### src/rtl/delta_run_encoder_pkg.sv
// delta_pkg: shared FSM states, token layout and run-length limits for the delta path.
// DELTA_SIM_LEN sets the run-length field width when sys_defs.svh has not provided it.
`ifndef DELTA_SIM_LEN
`define DELTA_SIM_LEN 8
`endif

package delta_pkg;

  localparam int unsigned DELTA_DATA_W = 16;
  localparam int unsigned DELTA_LEN_W  = `DELTA_SIM_LEN;
  localparam int unsigned RUN_MAX      = (1 << DELTA_LEN_W) - 1;

  typedef enum logic [0:0] {
    S_ACC,
    S_STALL
  } delta_state_e;

  typedef struct packed {
    logic [DELTA_LEN_W-1:0]  run;
    logic [DELTA_DATA_W-1:0] data;
    logic                    last;
  } delta_token_t;

  function automatic int unsigned run_max(input int unsigned len_w);
    return (1 << len_w) - 1;
  endfunction

endpackage

### src/rtl/delta_run_encoder_up_counter.sv
// delta_up_counter: zero-run counter feeding the encoder; mirror of the downstream down-counter.
// o_at_max flags the last count before RUN_MAX so the encoder can emit a saturation token.
module delta_up_counter
  import delta_pkg::*;
#(
  parameter int unsigned LEN_W = DELTA_LEN_W
) (
  input  logic             i_clock,
  input  logic             i_reset,
  input  logic             i_inc,
  input  logic             i_clr,
  output logic [LEN_W-1:0] o_count,
  output logic             o_at_max
);

  localparam logic [LEN_W-1:0] SAT = LEN_W'(run_max(LEN_W) - 1);

  logic [LEN_W-1:0] r_count;

  always_ff @(posedge i_clock) begin
    if (i_reset || i_clr) begin
      r_count <= '0;
    end else if (i_inc) begin
      r_count <= r_count + LEN_W'(1);
    end
  end

  assign o_count  = r_count;
  assign o_at_max = (r_count == SAT);

endmodule

### src/rtl/delta_run_encoder.sv
// delta_run_encoder: folds zero deltas into (run, value) tokens behind a one-deep output register.
// Optional DELTA_RUN_STATS_EN adds saturating token / skipped-zero counters.
module delta_run_encoder
  import delta_pkg::*;
#(
  parameter int unsigned DATA_W = DELTA_DATA_W,
  parameter int unsigned LEN_W  = DELTA_LEN_W
) (
  input  logic              clock,
  input  logic              reset,
  input  logic              in_valid,
  output logic              in_ready,
  input  logic [DATA_W-1:0] in_data,
  input  logic              in_last,
  output logic              out_valid,
  input  logic              out_ready,
  output logic [LEN_W-1:0]  out_run,
  output logic [DATA_W-1:0] out_data,
`ifdef DELTA_RUN_STATS_EN
  output logic [31:0]       stat_tokens,
  output logic [31:0]       stat_zeros_skipped,
`endif
  output logic              out_last
);

  delta_state_e     r_state;
  delta_token_t     r_tok;
  logic             r_out_valid;

  logic             w_accept;
  logic             w_xfer;
  logic             w_emit;
  logic             w_inc;
  logic             w_at_max;
  logic [LEN_W-1:0] w_run_cnt;

  assign in_ready = !r_out_valid || out_ready;
  assign w_accept = in_valid && in_ready;
  assign w_xfer   = r_out_valid && out_ready;
  // Saturation token carries in_data, which is zero on that path.
  assign w_emit   = w_accept && (in_last || (in_data != '0) || w_at_max);
  assign w_inc    = w_accept && !w_emit;

  delta_up_counter #(
    .LEN_W(LEN_W)
  ) u_run_cnt (
    .i_clock  (clock),
    .i_reset  (reset),
    .i_inc    (w_inc),
    .i_clr    (w_emit),
    .o_count  (w_run_cnt),
    .o_at_max (w_at_max)
  );

  always_ff @(posedge clock) begin
    if (reset) begin
      r_state     <= S_ACC;
      r_out_valid <= 1'b0;
      r_tok       <= '0;
    end else begin
      if (w_emit) begin
        r_out_valid <= 1'b1;
        r_tok       <= {w_run_cnt, in_data, in_last};
      end else if (w_xfer) begin
        r_out_valid <= 1'b0;
      end
      case (r_state)
        S_ACC:   if (r_out_valid && !out_ready) r_state <= S_STALL;
        S_STALL: if (out_ready) r_state <= S_ACC;
        default: r_state <= S_ACC;
      endcase
    end
  end

  assign out_valid = r_out_valid;
  assign out_run   = r_tok.run;
  assign out_data  = r_tok.data;
  assign out_last  = r_tok.last;

`ifdef DELTA_RUN_STATS_EN
  logic [31:0] r_stat_tokens;
  logic [31:0] r_stat_zeros;
  logic [32:0] w_zero_sum;

  assign w_zero_sum = {1'b0, r_stat_zeros} + 33'(r_tok.run);

  always_ff @(posedge clock) begin
    if (reset) begin
      r_stat_tokens <= '0;
      r_stat_zeros  <= '0;
    end else if (w_xfer) begin
      if (r_stat_tokens != '1) r_stat_tokens <= r_stat_tokens + 32'd1;
      r_stat_zeros <= w_zero_sum[32] ? '1 : w_zero_sum[31:0];
    end
  end

  assign stat_tokens        = r_stat_tokens;
  assign stat_zeros_skipped = r_stat_zeros;
`else
  localparam bit STATS_EN = 1'b0;
`endif

endmodule
### config.mk
export PLATFORM = ihp-sg13g2
export DESIGN_NAME = delta_run_encoder
export DESIGN_NICKNAME = d
export VERILOG_FILES = /design/src/rtl/delta_run_encoder_pkg.sv /design/src/rtl/delta_run_encoder_up_counter.sv /design/src/rtl/delta_run_encoder.sv
export SDC_FILE = /design/constraint.sdc
export NUM_CORES = 1
export LEC_CHECK = 0
export ABC_AREA = 0
export BUFFER_PORTS_ARGS = -buffer_cell sg13g2_buf_1
export CORE_AREA = 25 25 121 143
export DETAILED_ROUTE_END_ITERATION = 8
export DIE_AREA = 0 0 146 168
export PLACE_DENSITY = 0.48
export SYNTH_ARGS = -nofsm -noshare
export SYNTH_HDL_FRONTEND = slang
export SYNTH_SLANG_ARGS = --single-unit
export TNS_END_PERCENT = 10
### constraint.sdc
create_clock -name clock -period 1.5 [get_ports clock]
set_clock_uncertainty 0.1 [all_clocks]
set_input_delay 0.15 -clock clock [delete_from_list [all_inputs] [get_ports clock]]
set_output_delay 0.15 -clock clock [all_outputs]
set_load 0.01 [all_outputs]
==> results of run 1 <==
## layout make-up
class / instances / area, um2 / share of cell area, %
Clock buffer: 9 / 131 / 3.21
Clock inverter: 6 / 32.7 / 0.804
Inverter: 2 / 10.9 / 0.268
Multi-Input combinational cell: 136 / 1280 / 31.5
Sequential cell: 34 / 1670 / 41.0
Tie cell: 34 / 247 / 6.07
Timing Repair Buffer: 85 / 697 / 17.1
## power groups by stage
stage / Clock [mW] / Combinational (mW) / Sequential [mW]
finish: 0.463 / 0.116 / 1.26
detailed placement: 0 / 0.114 / 1.28
CTS: 0.480 / 0.117 / 1.26
global placement: 0 / 0.115 / 1.28
global route: 0.522 / 0.135 / 1.26
floorplan: 0 / 0.0555 / 1.28
## routing by layer
layer   vias up  global-route usage, %  wire length [um]
Metal5        -                      0                 0
Metal4        0                 0.0559               219
Metal3       31                   7.07              3450
Metal2      728                   10.3              3620
Metal1      910                      -                 -
## cells in the mapped netlist (2+ instances only)
master    number  share of area (%)
buf_8          7                5.1
buf_1         11                2.5
nor4_1         3                1.0
nor4_2         3                2.0
nand2_1       12                2.7
inv_1          2               0.34
a21oi_1       33                9.3
nand2b_1       3               0.84
nand3_1       30                8.4
nor2b_1        3               0.84
nor3_1         5                1.4
and2_1         4                1.1
o21ai_1       33                9.3
dfrbpq_1      34                 52
## placed cells by master (no fill, tap or decap), types with 2 or more instances in the layout
master,count
buf_1,75
dfrbpq_1,34
tiehi,34
o21ai_1,33
a21oi_1,33
nand3_1,30
nand2_1,12
buf_4,11
inv_1,8
nor3_1,5
and2_1,4
nand2b_1,3
nor4_2,3
nor4_1,3
nor2b_1,3
dlygate4sd3_1,3
buf_2,3
buf_8,2
## flip-flops by register name, indices dropped and copies added (netlist names)
name	flops
out_data	16
out_last	1
out_run	8
out_valid	1
u_run_cnt.o_count	8
## cell families after synthesis
group | synth area share [%]
compound gates | 18.9
buf+inv | 8.39
flops | 51.7
other cells | 0.225
simple gates | 20.8
## worst min-delay path, cell delays in order
cell and delay (ns):
buf_1 0.06, nand3_1 0.04, a21oi_1 0.05
## through the flow
stage                     util, %  total power [mW]
final                        37.5              1.84
after global routing         37.5              1.92
after floorplan                 -              1.34
after global placement       35.4              1.39
after CTS                    37.2              1.86
after detailed placement     35.4              1.39
## timing repair
action,CTS,global route
hold buffers,2,1
setup buffers,0,1
endpoints found under the setup margin,0,9
hold endpoints to repair,2,1
resized for setup,0,4
## worst min path at each step
stage / from / endpoint / slack [ns] / depth (start not counted)
after floorplan: in_data[10] / out_data[10]$_SDFFE_PP0P_ / 0.16 / 2
after global placement: out_data[9]$_SDFFE_PP0P_ / out_data[9]$_SDFFE_PP0P_ / 0.19 / 2
after detailed placement: out_data[15]$_SDFFE_PP0P_ / out_data[15]$_SDFFE_PP0P_ / 0.19 / 2
after CTS: in_data[7] / out_data[7]$_SDFFE_PP0P_ / 0.004 / 3
after global routing: in_data[13] / out_data[13]$_SDFFE_PP0P_ / 0.001 / 3
final: in_data[7] / out_data[7]$_SDFFE_PP0P_ / 0.01 / 3
==> out/qor.csv, run 1 <==
stage;metric;value;unit
critical_path;critical-path-slowest-cell;dlygate4sd3_1;
power_and_ir_drop;combPwrFrac;6.3;%
floorplan;taps;0;
critical_path;critical_path.cell_chain;dlygate4sd3_1 > buf_1 > nor4_2 > nand3_1 > nor3_2 > buf_8 > buf_4 > o21ai_1 > a21oi_1;
synthesis;syn_inst;192;
critical_path;worstPathRequired;1.50;ns
timing;slew_headroom;89.6;%
power_and_ir_drop;clockPowerShare;25.1;%
global_routing;grt_pass1_wl;11400;um
critical_path;reg2reg_depth;6;
timing;hold_slack;0.0127;ns
finish;instances_no_fill;306;
synthesis;synth_area;3220;um2
power_and_ir_drop;pwr-share-seq;68.6;%
route;first_pass_iters;4;
route;routed_via_density;5.45;
global_routing;grt_max_degree;9;
critical_path;path_depth;9;
critical_path;worstPathArrival;1.41;ns
global_routing;antenna_found_initial;0;
flow_run;maxCapViolCount;0;
placed_design;dpl-instance-area;3830;um2
global_routing;globalRoute.totalOverflow;0;
status;outcome;finished, final reports clean;
critical_path;r2r-end;out_run[0]$_SDFFE_PP0P_;
placed_design;place.gp.congestion;0.517;
placed_design;hpwl;5850;um
floorplan;die_w;146;um
clocking;insertion_delay;0.23;ns
critical_path;regToRegSetupSlack;0.17;ns
route;first_iter_violations;116;
power_and_ir_drop;power.switching;0.314;mW
critical_path;start_kind;input port;
global_routing;grt_usage;4.27;%
synthesis;synth_warnings;1;
timing;min_period;1.41;ns
critical_path;critPathBufInv;4;
worst_hold_path;hp-class;input port to flop;
power_and_ir_drop;p_int;1.53;mW
timing;max_freq;710;MHz
synthesis;synth_ff_type;dfrbpq_1;
power_and_ir_drop;ir_drop;7010;uV
floorplan;start_util;29.8;%
finish;final_layout_size_suffix_gt1_share;6.86;%
clocking;cts_root_buf;buf_4;
finish;n_antenna_cell;0;
clocking;cts_buffer_depth;2;
floorplan;dieArea;24500;um2
critical_path;crit_family;buffers and inverters;
critical_path;max_stage_delay;0.36;ns
placed_design;io_buffers;47;
timing;setup_tns;0;ns
clocking;cts_made_buffers;9;
global_routing;grt_pass1_vias;1783;
finish;final_area;4060;um2
timing;tightest_slew;0.261;ns
route;ant_nets;0;
synthesis;ys_seq_elements;34;
floorplan;io_pins;48;
finish;area.growth.synth_to_final;26.1;%
route;routed_wl;7300;um
clocking;cts_num_sinks;34;
power_and_ir_drop;p_sw_share;17.0;%
synthesis;ys_seq_area_share;51.7;%
synthesis;avgSynthCellArea;16.8;um2
placed_design;dpl.cell_count;287;
clocking;cts_tree;built;
timing;fin_ws;0.0915;ns
critical_path;critPathCaptureType;flop;
finish;num-nets-final;323;
finish;fillers;731;
synthesis;ys_types;23;
power_and_ir_drop;power_density;453;nW/um2
route;wire_per_inst;23.8;um
floorplan;die_h;168;um
critical_path;crit_fanout;8;
power_and_ir_drop;leakagePower;431;nW
placed_design;dp_slack;0.135;ns
timing;drv_fanout;0;
route;drc;0;
timing;finalSetupViolCount;0;
timing;finalCritPeriodShare;93.9;%
timing;rsz0062_at_grt;true;
route;via_count;1669;
clocking;cts_max_level;3;
timing;hold_viol;0;
critical_path;worstSetupPathType;input port to flop;
clocking;clk_pin_slew_worst_paths;0.04;ns
critical_path;cp-startpoint;in_data[9];
critical_path;endpoint;out_data[4]$_SDFFE_PP0P_;
floorplan;rows;30;
timing;slew_viol_final;0;
critical_path;r2r-start;u_run_cnt.o_count[6]$_SDFFE_PP0P_;
floorplan;fp.coreArea;10800;um2
Power figures use the tool's default switching activity.
==> run 2: changes to the inputs <==
HOLD_SLACK_MARGIN = 0.06   (was unset)
==> run 2 against run 1 <==
Against the previous run: final area grew 6.1%; power grew 1.4%; non-clock buffer count grew 15; register-to-register slack is essentially flat; highest routed layer is now Metal5; sequential share of layout area shrank 2.3 points; critical path depth is the same; sequential power is essentially flat; sequential cell count is the same; hold slack gained 0.055 ns; critical path type unchanged.
==> out/qor.csv, run 2 (synthesis results as in run 1) <==
stage;metric;value;unit
critical_path;r2r-end;out_run[0]$_SDFFE_PP0P_;
placed_design;dpl.cell_count;287;
critical_path;crit_fanout;8;
placed_design;io_buffers;47;
power_and_ir_drop;power.switching;0.319;mW
critical_path;critical_path.cell_chain;dlygate4sd3_1 > buf_1 > nor4_2 > nand3_1 > nor3_2 > buf_8 > buf_4 > o21ai_1 > a21oi_1;
timing;max_freq;701;MHz
timing;drv_fanout;0;
clocking;insertion_delay;0.23;ns
power_and_ir_drop;ir_drop;7030;uV
timing;finalSetupViolCount;0;
power_and_ir_drop;power_density;433;nW/um2
critical_path;max_stage_delay;0.36;ns
power_and_ir_drop;combPwrFrac;7.5;%
global_routing;grt_usage;4.40;%
route;first_pass_iters;4;
critical_path;worstSetupPathType;input port to flop;
finish;fillers;713;
placed_design;place.gp.congestion;0.517;
route;wire_per_inst;23.6;um
timing;slew_viol_final;0;
route;routed_wl;7570;um
placed_design;hpwl;5850;um
floorplan;die_h;168;um
global_routing;globalRoute.totalOverflow;0;
clocking;clk_pin_slew_worst_paths;0.04;ns
power_and_ir_drop;p_int;1.55;mW
power_and_ir_drop;pwr-share-seq;67.6;%
power_and_ir_drop;clockPowerShare;24.9;%
finish;num-nets-final;338;
finish;instances_no_fill;321;
worst_hold_path;hold-path-endpoint;out_valid$_SDFFE_PP0P_;
critical_path;reg2reg_depth;6;
flow_run;maxCapViolCount;0;
power_and_ir_drop;total_power;1.87;mW
floorplan;start_util;29.8;%
finish;final_common_cell;buf_1;
finish;largest_reg_flops;16;
clocking;cts_made_buffers;9;
route;routed_via_density;5.42;
critical_path;path_depth;9;
clocking;cts_tree;built;
clocking;cts_root_buf;buf_4;
route;drc;0;
floorplan;fp.coreArea;10800;um2
global_routing;antenna_found_initial;0;
timing;tightest_slew;0.248;ns
critical_path;regToRegSetupSlack;0.18;ns
critical_path;worstPathArrival;1.43;ns
floorplan;taps;0;
timing;finalCritPeriodShare;95.1;%
timing;hold_viol;0;
worst_hold_path;worstHoldStart;out_ready;
clocking;cts_max_level;3;
route;ant_nets;0;
floorplan;die_w;146;um
global_routing;grt_pass1_vias;1848;
status;outcome;finished, final reports clean;
finish;final_layout_size_suffix_gt1_share;6.85;%
placed_design;dp_slack;0.135;ns
timing;fin_ws;0.0734;ns
route;first_iter_violations;105;
worst_hold_path;hp-class;input port to flop;
global_routing;grt_pass1_wl;11800;um
critical_path;worstPathRequired;1.50;ns
floorplan;rows;30;
critical_path;critical-path-slowest-cell;dlygate4sd3_1;
timing;slew_headroom;90.1;%
route;via_count;1741;
critical_path;start_kind;input port;
critical_path;r2r-start;u_run_cnt.o_count[6]$_SDFFE_PP0P_;
power_and_ir_drop;p_sw_share;17.1;%
floorplan;dieArea;24500;um2
timing;rsz0062_at_grt;true;
global_routing;grt_max_degree;9;
critical_path;critPathCaptureType;flop;
worst_hold_path;hold_path_depth;3;
floorplan;io_pins;48;
power_and_ir_drop;leakagePower;421;nW
clocking;cts_buffer_depth;2;
finish;n_antenna_cell;0;
finish;layout_common_cells;buf_1 (74), dfrbpq_1 (34), tiehi (34);
timing;min_period;1.43;ns
critical_path;critPathBufInv;4;
clocking;cts_num_sinks;34;
finish;area.growth.synth_to_final;33.7;%
critical_path;crit_family;buffers and inverters;
[run 2: cell count changes in the layout (fill, tap and decap cells not counted), sizes merged]
cell,before,now
dlygate4sd3,3,18
[run 2: stage by stage]
stage / setup TNS (ns) / area (um2) / hold WS [ns] / util [%]
floorplan: 0 / 3460 / 0.159 / -
global placement: 0 / 3830 / 0.194 / 35.4
detailed placement: 0 / 3830 / 0.195 / 35.4
CTS: 0 / 4290 / 0.0690 / 39.6
global route: -0.0315 / 4310 / 0.0715 / 39.8
finish: 0 / 4310 / 0.0678 / 39.8
[run 2: layer usage]
metal	up-vias	routed length, um	global-route usage (%)
Metal1	939	-	-
Metal2	774	3920	10.9
Metal4	2	143	0.0559
Metal5	-	15	0
Metal3	26	3490	7.08
[run 2: final cells by class]
| class | instances | area (um2) | area share (%) |
|---|---|---|---|
| sequential | 34 | 1670 | 38.6 |
| multi-input combinational | 136 | 1280 | 29.7 |
| timing repair buffer | 100 | 943 | 21.9 |
| tie | 34 | 247 | 5.72 |
| clock buffer | 9 | 131 | 3.03 |
| clock inverter | 6 | 32.7 | 0.758 |
| inverter | 2 | 10.9 | 0.253 |
[run 2: timing repair]
item	CTS	global route
hold endpoints to repair	18	0
setup buffers	0	1
hold buffers	18	0
endpoints found under the setup margin	0	8
gates resized for setup	0	5
[run 2: worst min-delay path: cells and delay by family]
kind            cells  cell delay [ns]
simple gates        1             0.10
buf+inv             1             0.05
compound gates      1             0.06
[run 2: power groups by stage]
stage               combinational (mW)  clock (mW)  sequential [mW]
finish                           0.140       0.464             1.26
global route                     0.160       0.521             1.26
CTS                              0.142       0.480             1.26
detailed placement               0.114           0             1.28
global placement                 0.115           0             1.28
floorplan                       0.0555           0             1.28
[run 2: worst max-delay path by stage]
stage / from / endpoint / slack (ns)
detailed placement: u_run_cnt.o_count[6]$_SDFFE_PP0P_ / out_data[4]$_SDFFE_PP0P_ / 0.14
floorplan: u_run_cnt.o_count[4]$_SDFFE_PP0P_ / out_data[1]$_SDFFE_PP0P_ / 0.32
CTS: in_data[15] / out_data[4]$_SDFFE_PP0P_ / 0.04
global placement: u_run_cnt.o_count[4]$_SDFFE_PP0P_ / out_data[4]$_SDFFE_PP0P_ / 0.18
finish: in_data[15] / out_data[0]$_SDFFE_PP0P_ / 0.07
global route: in_data[15] / out_data[14]$_SDFFE_PP0P_ / -0.007
==> run 3: changes to the inputs <==
CAP_MARGIN = 20   (was unset)
clock period = 1.42 ns   (was 1.5 ns; I/O delays follow)
==> run 3 against run 2 <==
Against the previous run: non-clock buffer count did not move; sequential power rose by 6%; cell count did not move; hold slack improved by 0.0011 ns; highest routed layer is now Metal4.
==> out/qor.csv, run 3 (synthesis results as in run 1) <==
stage;metric;value;unit
status;outcome;finished, final reports clean;
timing;max_freq;734;MHz
timing;fin_ws;0.0572;ns
critical_path;start_kind;input port;
clocking;cts_tree;built;
finish;layout_common_cells;buf_1 (72), dfrbpq_1 (34), tiehi (34);
critical_path;endpoint;u_run_cnt.o_count[0]$_SDFFE_PP0P_;
finish;final_layout_size_suffix_gt1_share;7.48;%
timing;min_period;1.36;ns
clocking;insertion_delay;0.23;ns
finish;final_area;4330;um2
timing;drv_fanout;0;
route;via_count;1750;
route;wire_per_inst;24.6;um
placed_design;io_buffers;47;
finish;fillers;710;
critical_path;r2r-start;out_valid$_SDFFE_PP0P_;
critical_path;crit_fanout;8;
finish;largest_reg_flops;16;
global_routing;grt_pass1_vias;1846;
critical_path;critical-path-slowest-cell;dlygate4sd3_1;
placed_design;dpl-instance-area;3840;um2
critical_path;max_stage_delay;0.36;ns
route;dr_wl_metal3;3540;um
global_routing;globalRoute.totalOverflow;0;
finish;num-nets-final;338;
floorplan;taps;0;
critical_path;critPathCaptureType;flop;
placed_design;place.gp.congestion;0.519;
timing;finalCritPeriodShare;96.0;%
clocking;cts_max_level;3;
finish;n_antenna_cell;0;
global_routing;grt_usage;4.53;%
critical_path;critical_path.cell_chain;dlygate4sd3_1 > buf_1 > nor2_1 > nand2_1 > nor3_2 > buf_2 > nand3_1 > a21oi_1;
route;drc;0;
route;routed_via_density;5.45;
route;dr_wl_metal4;132;um
floorplan;die_h;168;um
route;first_iter_violations;71;
timing;finalSetupViolCount;0;
global_routing;grt_pass1_wl;12100;um
power_and_ir_drop;total_power;1.98;mW
finish;area.growth.synth_to_final;34.3;%
route;routed_wl;7900;um
global_routing;antenna_found_initial;0;
clocking;cts_setup_buffers;0;
timing;rsz0062_at_grt;true;
floorplan;rows;30;
critical_path;path_depth;8;
critical_path;r2r-end;u_run_cnt.o_count[6]$_SDFFE_PP0P_;
critical_path;crit_family;buffers and inverters;
power_and_ir_drop;leakagePower;420;nW
route;ant_nets;0;
flow_run;maxCapViolCount;0;
floorplan;fp.coreArea;10800;um2
timing;setup_tns;0;ns
placed_design;dp_slack;0.0570;ns
clocking;cts_made_buffers;9;
worst_hold_path;hp-class;input port to flop;
clocking;cts_buffer_depth;2;
timing;slew_viol_final;0;
power_and_ir_drop;ir_drop;3090;uV
placed_design;hpwl;5930;um
critical_path;critPathBufInv;3;
global_routing;grt_max_degree;9;
route;first_pass_iters;4;
critical_path;regToRegSetupSlack;0.18;ns
floorplan;dieArea;24500;um2
clocking;cts_num_sinks;34;
finish;final_common_cell;buf_1;
floorplan;io_pins;48;
critical_path;worstPathRequired;1.42;ns
floorplan;die_w;146;um
critical_path;worstPathArrival;1.36;ns
critical_path;worstSetupPathType;input port to flop;
timing;slew_headroom;88.7;%
power_and_ir_drop;power_density;458;nW/um2
floorplan;start_util;29.8;%
critical_path;cp-startpoint;in_data[10];
clocking;cts_root_buf;buf_4;
route;wl_metal2;4230;um
timing;tightest_slew;0.284;ns
timing;hold_viol;0;
critical_path;reg2reg_depth;6;
clocking;clk_pin_slew_worst_paths;0.04;ns
-- run 3: cell type report --
type                       count  area, um2  area share (%)
sequential                    34       1670            38.5
multi-input combinational    136       1290            29.8
timing repair buffer         100        951            22.0
tie                           34        247            5.70
clock buffer                   9        131            3.02
clock inverter                 6       32.7           0.754
inverter                       2       10.9           0.251
-- run 3: report_power, final --
group / internal [mW] / switching, mW
Combinational: 0.0710 / 0.0865
Sequential: 1.33 / 0.00822
Clock: 0.245 / 0.247
Total: 1.64 / 0.342
-- run 3: metal layers --
metal   GRT usage [%]  share of wire, %
Metal4              0               1.7
Metal3           7.21                45
Metal2           11.4                54
Metal5              0                 0
-- run 3: worst register-to-register path: cells and delay by family (launching register included) --
family	cells	stage delay, ns
AO/OA/AOI/OAI	2	0.13
buffers and inverters	1	0.20
flip-flops	1	0.18
AND/OR/NAND/NOR	3	0.51
-- run 3: worst min-delay path by stage --
stage / startpoint / end / slack (ns) / cells past startpoint
after floorplan: in_data[10] / out_data[10]$_SDFFE_PP0P_ / 0.15 / 2
after global placement: out_data[9]$_SDFFE_PP0P_ / out_data[9]$_SDFFE_PP0P_ / 0.19 / 2
after detailed placement: out_data[10]$_SDFFE_PP0P_ / out_data[10]$_SDFFE_PP0P_ / 0.20 / 2
after CTS: out_ready / out_valid$_SDFFE_PP0P_ / 0.06 / 3
after global routing: out_ready / out_valid$_SDFFE_PP0P_ / 0.07 / 3
final: out_ready / out_valid$_SDFFE_PP0P_ / 0.07 / 3
-- run 3: repair_timing --
item	4_1_cts	5_1_grt
hold buffers	19	0
resized for setup	0	3
hold endpoints to repair	20	0
endpoints found under the setup margin	0	21
-- run 3: through the flow --
stage / hold slack, ns / utilization (%) / std cells
final: 0.0689 / 40.0 / 321
after global routing: 0.0706 / 40.0 / 321
after CTS: 0.0633 / 39.8 / 321
after detailed placement: 0.196 / 35.5 / 287
after global placement: 0.193 / 35.5 / 287
after floorplan: 0.151 / - / 225
